--- src/rtl/pc_sequencer.sv ---
// pc_sequencer: program counter with next-PC selection, circular return-address
// stack, trap/EPC handling with nesting detection and target-alignment checking.
module pc_sequencer #(
    parameter int              ADDR_W    = 32,
    parameter logic [ADDR_W-1:0] RESET_VEC = 32'h00000000,
    parameter logic [ADDR_W-1:0] TRAP_VEC  = 32'h00000100,
    parameter int              INC       = 4,
    parameter int              RAS_DEPTH = 4,
    localparam int             CNT_W     = $clog2(RAS_DEPTH + 1),
    localparam int             PTR_W     = $clog2(RAS_DEPTH)
) (
    input  logic              clk,
    input  logic              reset_n,
    input  logic              pc_write,
    input  logic              branch_taken,
    input  logic [ADDR_W-1:0] branch_target,
    input  logic              jump,
    input  logic [ADDR_W-1:0] jump_target,
    input  logic              call,
    input  logic              ret,
    input  logic              trap,
    input  logic              mret,
    output logic [ADDR_W-1:0] pc_current,
    output logic [ADDR_W-1:0] pc_plus,
    output logic [ADDR_W-1:0] epc,
    output logic              in_trap,
    output logic              double_fault,
    output logic [CNT_W-1:0]  ras_count,
    output logic              ras_underflow,
    output logic              misalign
);
    // Low log2(INC) bits must be zero for an aligned target.
    localparam logic [ADDR_W-1:0] ALIGN_MASK = ADDR_W'(INC - 1);

    logic [ADDR_W-1:0] ras_mem [RAS_DEPTH];
    logic [PTR_W-1:0]  ras_ptr;     // next free slot; top of stack is ras_ptr-1
    logic [PTR_W-1:0]  ptr_inc, ptr_dec;
    logic [ADDR_W-1:0] ras_top, redir_tgt, pc_next;
    logic take_mret, do_ret, do_jump, do_branch, ret_pop, ret_uflow;
    logic mis_now, enter_trap, ras_push, ras_pop;

    assign pc_plus = pc_current + ADDR_W'(INC);

    // Next-PC selection, RAS control and alignment check
    always_comb begin
        ptr_inc    = (ras_ptr == PTR_W'(RAS_DEPTH - 1)) ? '0 : ras_ptr + 1'b1;
        ptr_dec    = (ras_ptr == '0) ? PTR_W'(RAS_DEPTH - 1) : ras_ptr - 1'b1;
        ras_top    = ras_mem[ptr_dec];
        // mret with in_trap = 0 falls through to the lower priorities
        take_mret  = pc_write & mret & in_trap;
        do_ret     = pc_write & ~take_mret & ret;
        do_jump    = pc_write & ~take_mret & ~ret & jump;
        do_branch  = pc_write & ~take_mret & ~ret & ~jump & branch_taken;
        ret_pop    = do_ret & (ras_count != '0);
        redir_tgt  = ret_pop ? ras_top : (do_jump ? jump_target : branch_target);
        // Misalignment still pulses when an explicit trap arrives in the same cycle
        mis_now    = (ret_pop | do_jump | do_branch) & ((redir_tgt & ALIGN_MASK) != '0);
        enter_trap = trap | mis_now;
        ret_uflow  = ~enter_trap & do_ret & (ras_count == '0);
        ras_pop    = ~enter_trap & ret_pop;
        ras_push   = ~enter_trap & call & (do_jump | do_ret);

        pc_next = pc_current;
        if (enter_trap)       pc_next = TRAP_VEC;
        else if (take_mret)   pc_next = epc;
        else if (ret_pop)     pc_next = ras_top;
        else if (do_ret)      pc_next = pc_plus;
        else if (do_jump)     pc_next = jump_target;
        else if (do_branch)   pc_next = branch_target;
        else if (pc_write)    pc_next = pc_plus;
    end

    // PC, trap state, RAS bookkeeping and status pulses
    always_ff @(posedge clk) begin
        if (!reset_n) begin
            pc_current    <= RESET_VEC;
            epc           <= '0;
            in_trap       <= 1'b0;
            double_fault  <= 1'b0;
            ras_count     <= '0;
            ras_ptr       <= '0;
            ras_underflow <= 1'b0;
            misalign      <= 1'b0;
        end else begin
            pc_current    <= pc_next;
            ras_underflow <= ret_uflow;
            misalign      <= mis_now;
            if (enter_trap) begin
                if (!in_trap) begin
                    epc     <= pc_current;
                    in_trap <= 1'b1;
                end else begin
                    double_fault <= 1'b1;
                end
            end else if (take_mret) begin
                in_trap <= 1'b0;
            end
            // Swap (pop+push) keeps pointer and count; top entry is rewritten
            if (ras_pop && !ras_push) begin
                ras_ptr   <= ptr_dec;
                ras_count <= ras_count - 1'b1;
            end else if (ras_push && !ras_pop) begin
                ras_ptr <= ptr_inc;
                if (ras_count != CNT_W'(RAS_DEPTH))
                    ras_count <= ras_count + 1'b1;
            end
        end
    end

    // RAS storage; a full push overwrites the oldest entry by wrapping the pointer
    always_ff @(posedge clk) begin
        if (reset_n) begin
            if (ras_push && ras_pop)
                ras_mem[ptr_dec] <= pc_plus;
            else if (ras_push)
                ras_mem[ras_ptr] <= pc_plus;
        end
    end
endmodule

--- config.mk ---
export PLATFORM = asap7
export DESIGN_NAME = pc_sequencer
export DESIGN_NICKNAME = d
export VERILOG_FILES = /design/src/rtl/pc_sequencer.sv
export SDC_FILE = /design/constraint.sdc
export NUM_CORES = 1
export LEC_CHECK = 0
export BUFFER_PORTS_ARGS = -buffer_cell BUFx2_ASAP7_75t_R
export CORE_MARGIN = 1
export CORE_UTILIZATION = 58
export CORNER = BC
export DETAILED_ROUTE_END_ITERATION = 8
export PLACE_DENSITY = 0.82
export SYNTH_ARGS = -nofsm -noshare
export SYNTH_HDL_FRONTEND = slang
export SYNTH_SLANG_ARGS = --single-unit
--- constraint.sdc ---
# times in ps, capacitances in fF
create_clock -name clk -period 310 [get_ports clk]
set_input_delay 15.5 -clock clk [delete_from_list [all_inputs] [get_ports clk]]
set_output_delay 15.5 -clock clk [all_outputs]
set_load 5 [all_outputs]
==> metrics, run 1 <==
register area share after synthesis=0.371; GRT M3 Usage=0.320; Yosys reg bits=201; Vias/cell=8.08; GR Util M4=0.0374; cell area after synthesis=about 160 um^2; Syn Area/Cell=0.124 um^2; synth-to-layout area growth=16.6%; Hold WC Path Type=input pin to flip-flop; share of layout cells above drive strength 1=0.431; main flop type after synthesis=DFFHQNx1; Inserted Clock Buffers=24; Die W=18.5 um; max_cap viols=0; CP cell instances=OR4x1, OR5x2, OR3x2, OR3x1, XNOR2x2, INVx3, BUFx6f; Slew headroom=0.328; top post-synthesis cells by area=DFFHQNx1 37%, NAND2x1 7.5%, OA211x2 7.5%, AO21x1 7.1%, OA21x2 5.7%; CP arrival=300 ps; CTS Sinks=201; Synth cell types=38; final count of hold timing violations=0; row cnt=60; violated checks=negative setup slack; WL final=between 4000 and 5000 um; GP Congestion=roughly 0.59; # fillers=1305; grt peak-use layer=M2; Die ar.=343 um^2; status=complete, but fails checks; vias in the first global route=11899; Post-Syn Instances=roughly 1300; global-route wire length before repair=6430 um; kind of critical path=flip-flop to output pin; drt initial violations=416; Worst Skew=6.25 ps; Critical Path RT=295 ps; min cycle time layout=about 320 ps; I/O pin cnt=between 150 and 200; Clock Latency Late Sink=a little over 70 ps; CTS clk-pin slew, worst paths=13 ps; CORE AREA=267 um^2; crit end category=output pin; Crit path buffers/inverters=2; ANT cells=0; share of the synthesized area in the top cell type=0.371; dpl cell area=~170 um^2; CP Max Fanout=5; Die H=18.5 um; Crit path max-delay family=simple AND/OR/NAND/NOR gates; Port Buffer Count=175; Avg WL per Cell=2.64 um; power per cell area=13000 mW/mm^2; Async SR Flop Fraction=0; Tcrit/Tclk final=1.02; htree depth=1; final instance area=184 um^2; Hold WS=2.55 ps; CP max stage cell=OR5x2; Final ANT Viol Nets=0; Fin Setup TNS=-12.6 ps; Syn Nets=1344; Initial Util=0.593; vias=13216; Final Max Tran Viols=0; final worst slack=-5.93 ps; GR Util All Layers=0.145; Max Buffers Root-to-Sink=3; commonest non-fill, non-tap cell in the layout=BUFx2; commonest non-fill, non-tap cells in the layout=242 x BUFx2, 200 x DFFHQNx1, 151 x INVx1; Max VDD drop=0.00929 V; Layout Nets=between 1500 and 2000; HPWL Detailed=2990 um; largest net degree at the start of global routing=70; Worst-Margin Slew=between 200 and 250 ps; Root Buffer=BUFx4; Max Clk Rate=3170 MHz; DRT Pass-1 Iters=4; total gr overflow=0; Yosys warnings=1; CTS tree=done; Seq. cell area=58.6 um^2; M2 GRT Util=0.320; Yosys top cell by area=DFFHQNx1; DRC=0; area of the multi-input gates=84.0 um^2; crit path launch type=flip-flop; Setup-failing EPs final=3; max incr delay on CP=46 ps; RSZ-0062 raised after global routing=true; LEAKAGE=around 130 nW
-- timing repair --
action | CTS | global route
pin swaps | 11 | 10
hold endpoints to repair | 36 | 1
resized for setup | 23 | 16
setup endpoints to repair | 11 | 14
setup buffers | 12 | 12
hold buffers | 71 | 1
-- tightest hold or removal path, delay by kind of cell --
family | cells | cell delay, ps
buf+inv | 3 | 52
compound gates | 1 | 15
-- power breakdown --
| group | internal [W] | switching (W) | leakage (nW) | total, W |
|---|---|---|---|---|
| Combinational | 0.000203 | 0.000219 | 95.0 | 0.000422 |
| Sequential | 0.00107 | 0.0000484 | 30.3 | 0.00111 |
| Clock | 0.000501 | 0.000369 | 5.37 | 0.000871 |
-- registers in the layout (all words and copies together), names as in the netlist --
register,flops
ras_mem,128
epc,32
pc_current,32
ras_count,3
ras_ptr,2
double_fault,1
in_trap,1
misalign,1
ras_underflow,1
-- final timing paths --
kind | startpoint | to | slack, ps | cells past startpoint
worst max-delay path | pc_current[11]$_SDFFE_PP0P_ | pc_plus[28] | -6 | 7
worst min-delay path | pc_write | pc_current[4]$_SDFFE_PP0P_ | 3 | 4
worst max register to register | pc_current[11]$_SDFFE_PP0P_ | pc_current[24]$_SDFFE_PP0P_ | 11 | 11
worst min register to register | ras_mem[0][2]$_DFFE_PP_ | ras_mem[0][2]$_DFFE_PP_ | 36 | 1
-- stage by stage --
| stage | utilization | setup WS [ps] | instances | power, W |
|---|---|---|---|---|
| after global routing | 0.691 | -11.2 | 1636 | 0.00245 |
| after global placement | 0.635 | 32.4 | 1496 | 0.00153 |
| after floorplan | - | 29.1 | 1271 | 0.00145 |
| final | 0.691 | -5.93 | 1636 | 0.00241 |
| after detailed placement | 0.635 | 28.0 | 1496 | 0.00153 |
| after CTS | 0.686 | -4.83 | 1623 | 0.00240 |
-- kinds of logic after synthesis --
group,after synthesis,share of synthesized area
compound gates,422,0.297
simple gates,356,0.207
xor+xnor,26,0.0265
flops,201,0.371
buf+inv,266,0.0996
-- synth_stat cells, types with 7 or more instances --
library cell and n:
DFFHQNx1 201, AND4x1 67, AOI21x1 16, XNOR2x2 25
AND2x2 35, NAND2x1 136, OR4x1 7, AO21x1 128
OA21x2 88, NOR2x1 43, OR3x1 26, OA222x2 8
OAI21x1 14, OA211x2 102, AND3x1 17, AO221x1 23
OR2x2 15, BUFx3 19, INVx1 151, BUFx2 81
AO22x1 12
-- area by class of cell --
type                       count  area share
tap                          120      0.0190
sequential                   201       0.318
multi-input combinational    804       0.455
clock inverter                 2     0.00213
timing repair buffer         311       0.134
inverter                     156      0.0376
clock buffer                  42      0.0337
-- routing by layer --
metal  routed length (um)  vias to the layer above
M4                    630                      158
M6                      2                        0
M3                   2220                     1214
M7                      0                        -
M1                      -                     4872
M2                   1330                     6968
M5                    142                        4
(Power assumes the default switching activity.)
==> run 2, diff against run 1 <==
--- a/config.mk
+++ b/config.mk
@@ -7,10 +7,10 @@
 export LEC_CHECK = 0
 export BUFFER_PORTS_ARGS = -buffer_cell BUFx2_ASAP7_75t_R
 export CORE_MARGIN = 1
-export CORE_UTILIZATION = 58
+export CORE_UTILIZATION = 50
 export CORNER = BC
 export DETAILED_ROUTE_END_ITERATION = 8
-export PLACE_DENSITY = 0.82
+export PLACE_DENSITY = 0.73
 export SYNTH_ARGS = -nofsm -noshare
 export SYNTH_HDL_FRONTEND = slang
 export SYNTH_SLANG_ARGS = --single-unit
==> run 2 against run 1 <==
Compared with the run above: sequential power about the same; the run still ends with negative setup slack unresolved; non-clock buffer count decreased by 3; die area increased by 14%; design area decreased by 0.46%; total power decreased by 1.1%; largest cell class unchanged; final cell count increased by 0.37%; highest routed layer is now M5; worst hold slack about the same; maximum frequency about the same; clock skew decreased by 0.94 ps; setup slack got worse by 0.31 ps.
==> metrics, run 2 (synthesized netlist as in run 1, its figures left out) <==
wl on M2=1380 um (+4.3%); Clock Latency Late Sink=72 ps (about the same); largest net degree at the start of global routing=70 (unchanged); Die ar.=391 um^2 (+14%); Die W=19.8 um (+6.9%); biggest regs=ras_mem (128), epc (32), pc_current (32); Max VDD drop=0.00376 V (-60%); Hold WC Path Type=input pin to flip-flop; CTS Sinks=201 (unchanged); I/O pin cnt=176 (unchanged); htree depth=1 (unchanged); Fin Setup TNS=-15.9 ps (-3.24 ps); M4 wire len=634 um (+0.63%); Avg WL per Cell=2.67 um (+1.3%); row cnt=65 (+8.3%); min cycle time layout=316 ps (+0.315 ps); total gr overflow=0 (unchanged); RSZ-0062 raised after global routing=true; violated checks=negative setup slack; # fillers=1665 (+28%); commonest non-fill, non-tap cell in the layout=BUFx2; Final Max Tran Viols=0 (unchanged); Crit path top cell by count=OR3x1; Slew headroom=0.393 (+0.0649); Die H=19.8 um (+6.9%); Worst-Margin Slew=194 ps (-20.8 ps); max incr delay on CP=49 ps (+3 ps); power per cell area=13000 mW/mm^2 (-0.67%); drt initial violations=398 (-4.3%); commonest non-fill, non-tap cells in the layout=248 x BUFx2, 200 x DFFHQNx1, 151 x INVx1; Tcrit/Tclk final=1.02 (about the same); CP cell instances=OR4x1, OR5x2, OR3x1, OR3x1, AND2x2, BUFx2; CP max stage cell=OR5x2; CP Max Fanout=7 (+2); Max Clk Rate=3160 MHz (about the same); Initial Util=0.509 (-0.0840); Inserted Clock Buffers=24 (unchanged); Final ANT Viol Nets=0 (unchanged); Biggest register=ras_mem; CTS clk-pin slew, worst paths=13 ps (about the same); Critical Path RT=295 ps (about the same); Max Buffers Root-to-Sink=3 (unchanged); vias=13173 (-0.33%); Worst Skew=5.31 ps (-0.941 ps); Root Buffer=BUFx4; CORE AREA=311 um^2 (+17%); Hold WS=2.58 ps (+0.0279 ps); final count of hold timing violations=0 (unchanged); utilization of the core after routing=0.591 (-0.101); Setup-failing EPs final=4 (+1); HPWL Detailed=3120 um (+4.4%); DRT Pass-1 Iters=4 (unchanged); ANT cells=0 (unchanged); Port Buffer Count=175 (unchanged); WL final=4390 um (+1.6%); DR WL M3=2210 um (-0.32%); GP Congestion=0.606 (+2.6%); crit end category=output pin; kind of critical path=flip-flop to output pin; max FFs per register=128 (unchanged); crit path launch type=flip-flop; synth-to-layout area growth=16.1%; CTS tree=done; status=complete, but fails checks; CP arrival=301 ps (about the same); max_cap viols=0 (unchanged); Vias/cell=8.02 (-0.69%); global-route wire length before repair=6520 um (+1.3%); final worst slack=-6.24 ps (-0.315 ps); LEAKAGE=129 nW (-1.4%); DRC=0 (unchanged); vias in the first global route=11748 (-1.3%); Layout Nets=1568 (-0.19%); GR Util All Layers=0.132 (-0.0138); share of layout cells above drive strength 1=0.429 (-0.00217)
==> run 2: power breakdown <==
part	switching (W)	total [W]	internal (W)	leakage, nW
sequential	0.0000491	0.00111	0.00107	30.3
combinational	0.000218	0.000420	0.000202	93.4
clock	0.000361	0.000845	0.000484	5.12
total	0.000628	0.00238	0.00175	129
==> run 2: through the flow <==
| stage | total power (W) | instances | area, um^2 | setup slack (ps) |
|---|---|---|---|---|
| after floorplan | 0.00145 | 1271 | 158 | 29.1 |
| after global placement | 0.00153 | 1511 | 170 | 32.9 |
| after detailed placement | 0.00154 | 1511 | 170 | 29.9 |
| after CTS | 0.00238 | 1636 | 183 | -7.96 |
| after global routing | 0.00243 | 1642 | 184 | -15.7 |
| final | 0.00238 | 1642 | 184 | -6.24 |
==> run 2: worst paths after layout <==
path,end,start,cells past startpoint,slack [ps]
worst max-delay path,pc_plus[23],pc_current[12]$_SDFFE_PP0P_,6,-6
worst min-delay path,pc_current[11]$_SDFFE_PP0P_,branch_target[11],5,3
worst max register to register,pc_current[24]$_SDFFE_PP0P_,pc_current[6]$_SDFFE_PP0P_,12,2
worst min register to register,ras_mem[0][2]$_DFFE_PP_,ras_mem[0][2]$_DFFE_PP_,1,36
==> run 2: what timing repair did <==
action / 4_1_cts / 5_1_grt
gates resized for setup: 23 / 7
hold endpoints to repair: 35 / 1
pin swaps: 12 / 5
hold buffers: 72 / 2
setup buffers: 10 / 4
endpoints found under the setup margin: 8 / 9
==> run 2: critical path, delay by kind of cell (launching register included) <==
kind                   cells  cell delay (ps)
buffers and inverters      1               22
DFF                        1               41
and+or+nand+nor            5              162
==> run 2: cell type report <==
class | instances | area, um^2 | area share
multi-input cells | 804 | 83.9 | 0.457
flip-flops and latches | 201 | 58.6 | 0.319
repair buffers | 308 | 24.1 | 0.131
inverters | 156 | 6.94 | 0.0378
clock buffers | 43 | 6.18 | 0.0337
well taps | 130 | 3.79 | 0.0206
==> run 2: layer usage <==
| layer | global-route usage | share of wire | vias up |
|---|---|---|---|
| M1 | - | - | 4865 |
| M2 | 0.294 | 0.32 | 7041 |
| M3 | 0.288 | 0.50 | 1120 |
| M4 | 0.0296 | 0.14 | 147 |
| M5 | 0.0219 | 0.036 | 0 |
| M6 | 0 | 0 | 0 |
| M7 | 0 | 0 | - |
==> run 3, diff against run 2 <==
--- a/config.mk
+++ b/config.mk
@@ -6,11 +6,13 @@
 export NUM_CORES = 1
 export LEC_CHECK = 0
 export BUFFER_PORTS_ARGS = -buffer_cell BUFx2_ASAP7_75t_R
+export CELL_PAD_IN_SITES_DETAIL_PLACEMENT = 1
+export CELL_PAD_IN_SITES_GLOBAL_PLACEMENT = 1
 export CORE_MARGIN = 1
-export CORE_UTILIZATION = 50
+export CORE_UTILIZATION = 46
 export CORNER = BC
 export DETAILED_ROUTE_END_ITERATION = 8
-export PLACE_DENSITY = 0.73
+export PLACE_DENSITY_LB_ADDON = 0.1
 export SYNTH_ARGS = -nofsm -noshare
 export SYNTH_HDL_FRONTEND = slang
 export SYNTH_SLANG_ARGS = --single-unit
==> run 3 against run 2 <==
Compared with the run above: the flow still finishes with violations (negative setup slack); non-clock buffer count is 31 higher; maximum frequency is 1.4% higher; routed wire length is 8.7% higher.
==> metrics, run 3 (synthesized netlist as in run 1, its figures left out) <==
Worst-Margin Slew=223 ps (+29.1 ps); ANT cells=0 (unchanged); Inserted Clock Buffers=25 (+4.2%); DRC=0 (unchanged); Max Clk Rate=3210 MHz (+1.4%); LEAKAGE=132 nW (+2.7%); final worst slack=-1.85 ps (+4.39 ps); Place WS=28.0 ps (-1.92 ps); GP Congestion=0.618 (+2.1%); max incr delay on CP=46 ps (-3 ps); commonest non-fill, non-tap cells in the layout=260 x BUFx2, 199 x DFFHQNx1, 151 x INVx1; Slew headroom=0.302 (-0.0908); Die ar.=422 um^2 (+7.8%); Crit path top cell by count=OR3x1; vias in the first global route=12195 (+3.8%); Die H=20.5 um (+3.8%); power per cell area=12900 mW/mm^2 (-0.46%); status=complete, but fails checks; kind of critical path=flip-flop to output pin; CP Max Fanout=6 (-1); Die W=20.5 um (+3.8%); synth-to-layout area growth=18.1%; DR WL M3=2440 um (+10%); total gr overflow=0 (unchanged); CORE AREA=339 um^2 (+9.1%); share of layout cells above drive strength 1=0.441 (+0.0125); vias=13313 (+1.1%); GR Util All Layers=0.131 (-0.000831); CP cell instances=OR4x1, OR5x2, OR3x1, OR3x1, AND2x2, BUFx2; Final ANT Viol Nets=0 (unchanged); Initial Util=0.466 (-0.0423); violated checks=negative setup slack; CTS Sinks=201 (unchanged); commonest non-fill, non-tap cell in the layout=BUFx2; wl on M2=1730 um (+25%); Max VDD drop=0.00345 V (-8.2%); global-route wire length before repair=7000 um (+7.4%); M4 wire len=417 um (-34%); Layout Nets=1600 (+2.0%); Worst Skew=5.39 ps (+0.0817 ps); Root Buffer=BUFx4; CP max stage cell=OR5x2; Power Total=0.00241 W (+1.3%); crit path launch type=flip-flop; Fin Setup TNS=-5.13 ps (+10.7 ps); Avg WL per Cell=2.84 um (+6.2%); WL final=4770 um (+8.7%); Biggest register=ras_mem; drt initial violations=301 (-24%); Final Max Tran Viols=0 (unchanged); Critical Path RT=295 ps (about the same); CTS clk-pin slew, worst paths=12 ps (about the same); max_cap viols=0 (unchanged); I/O pin cnt=176 (unchanged); crit end category=output pin; Hold WS=5.53 ps (+2.95 ps); CP arrival=296 ps (-4 ps); Tcrit/Tclk final=1.01 (-0.0142); htree depth=1 (unchanged); min cycle time layout=312 ps (-4.39 ps); CTS tree=done; DRT Pass-1 Iters=7 (+3); largest net degree at the start of global routing=82 (+17%); # fillers=2512 (+51%); biggest regs=ras_mem (128), epc (32), pc_current (32); Setup-failing EPs final=4 (unchanged); Vias/cell=7.92 (-1.2%); HPWL Detailed=3340 um (+7.3%); Hold WC Path Type=input pin to flip-flop; Port Buffer Count=175 (unchanged); RSZ-0062 raised after global routing=true; Clock Latency Late Sink=73 ps (about the same); final count of hold timing violations=0 (unchanged); row cnt=68 (+4.6%); max FFs per register=128 (unchanged); Max Buffers Root-to-Sink=3 (unchanged)
run 3: changes by cell type in the layout (fill, tap and decap cells not counted), moves of 2 or more:
cell,previous run,this run
BUFx3,55,71
BUFx6f,12,14
AND2x2,34,32
AND2x4,1,3
BUFx2,248,260
run 3: per-layer routing:
metal  track usage  part of all wire  vias up
M7               0                 0        -
M6               0                 0        0
M5          0.0318             0.038        0
M4          0.0281             0.087      149
M3           0.285              0.51      796
M2           0.286              0.36     7439
M1               -                 -     4929
run 3: power by group:
part | leakage, nW | internal, W | total [W] | switching [W]
Combinational | 96.7 | 0.000211 | 0.000435 | 0.000224
Sequential | 30.4 | 0.00107 | 0.00111 | 0.0000480
Clock | 5.18 | 0.000490 | 0.000861 | 0.000371
run 3: area by class of cell:
| class | count | area (um^2) | area share |
|---|---|---|---|
| multi-input combinational | 804 | 84.1 | 0.450 |
| sequential | 201 | 58.7 | 0.314 |
| timing repair buffer | 339 | 26.9 | 0.144 |
| inverter | 156 | 6.94 | 0.0372 |
| clock buffer | 43 | 6.17 | 0.0330 |
| tap | 136 | 3.97 | 0.0212 |
| clock inverter | 1 | 0.0729 | 0.000390 |
run 3: worst max-delay path, delay by kind of cell, from the launching register on:
family / cells / cell delay [ps]
buffers and inverters: 1 / 23
and+or+nand+nor: 5 / 155
DFF: 1 / 42
run 3: worst paths after layout:
| check | from | depth (start not counted) | slack [ps] | endpoint |
|---|---|---|---|---|
| worst max-delay path | pc_current[11]$_SDFFE_PP0P_ | 6 | -2 | pc_plus[23] |
| worst min-delay path | branch_target[17] | 5 | 6 | pc_current[17]$_SDFFE_PP0P_ |
| worst max register to register | ras_ptr[0]$_SDFFE_PN0P_ | 9 | 13 | pc_current[26]$_SDFFE_PP0P_ |
| worst min register to register | ras_mem[0][2]$_DFFE_PP_ | 1 | 36 | ras_mem[0][2]$_DFFE_PP_ |
run 3: timing repair:
item | 4_1_cts | 5_1_grt
hold endpoints to repair | 41 | 2
hold buffers | 86 | 2
endpoints found under the setup margin | 13 | 14
setup buffers | 12 | 13
resized for setup | 30 | 9
pin swaps | 11 | 11
run 3: metrics by stage:
| stage | util | std cells | area, um^2 |
|---|---|---|---|
| finish | 0.551 | 1680 | 187 |
| floorplan | - | 1271 | 158 |
| detailed placement | 0.504 | 1523 | 171 |
| global route | 0.551 | 1680 | 187 |
| CTS | 0.546 | 1665 | 185 |
| global placement | 0.504 | 1523 | 171 |
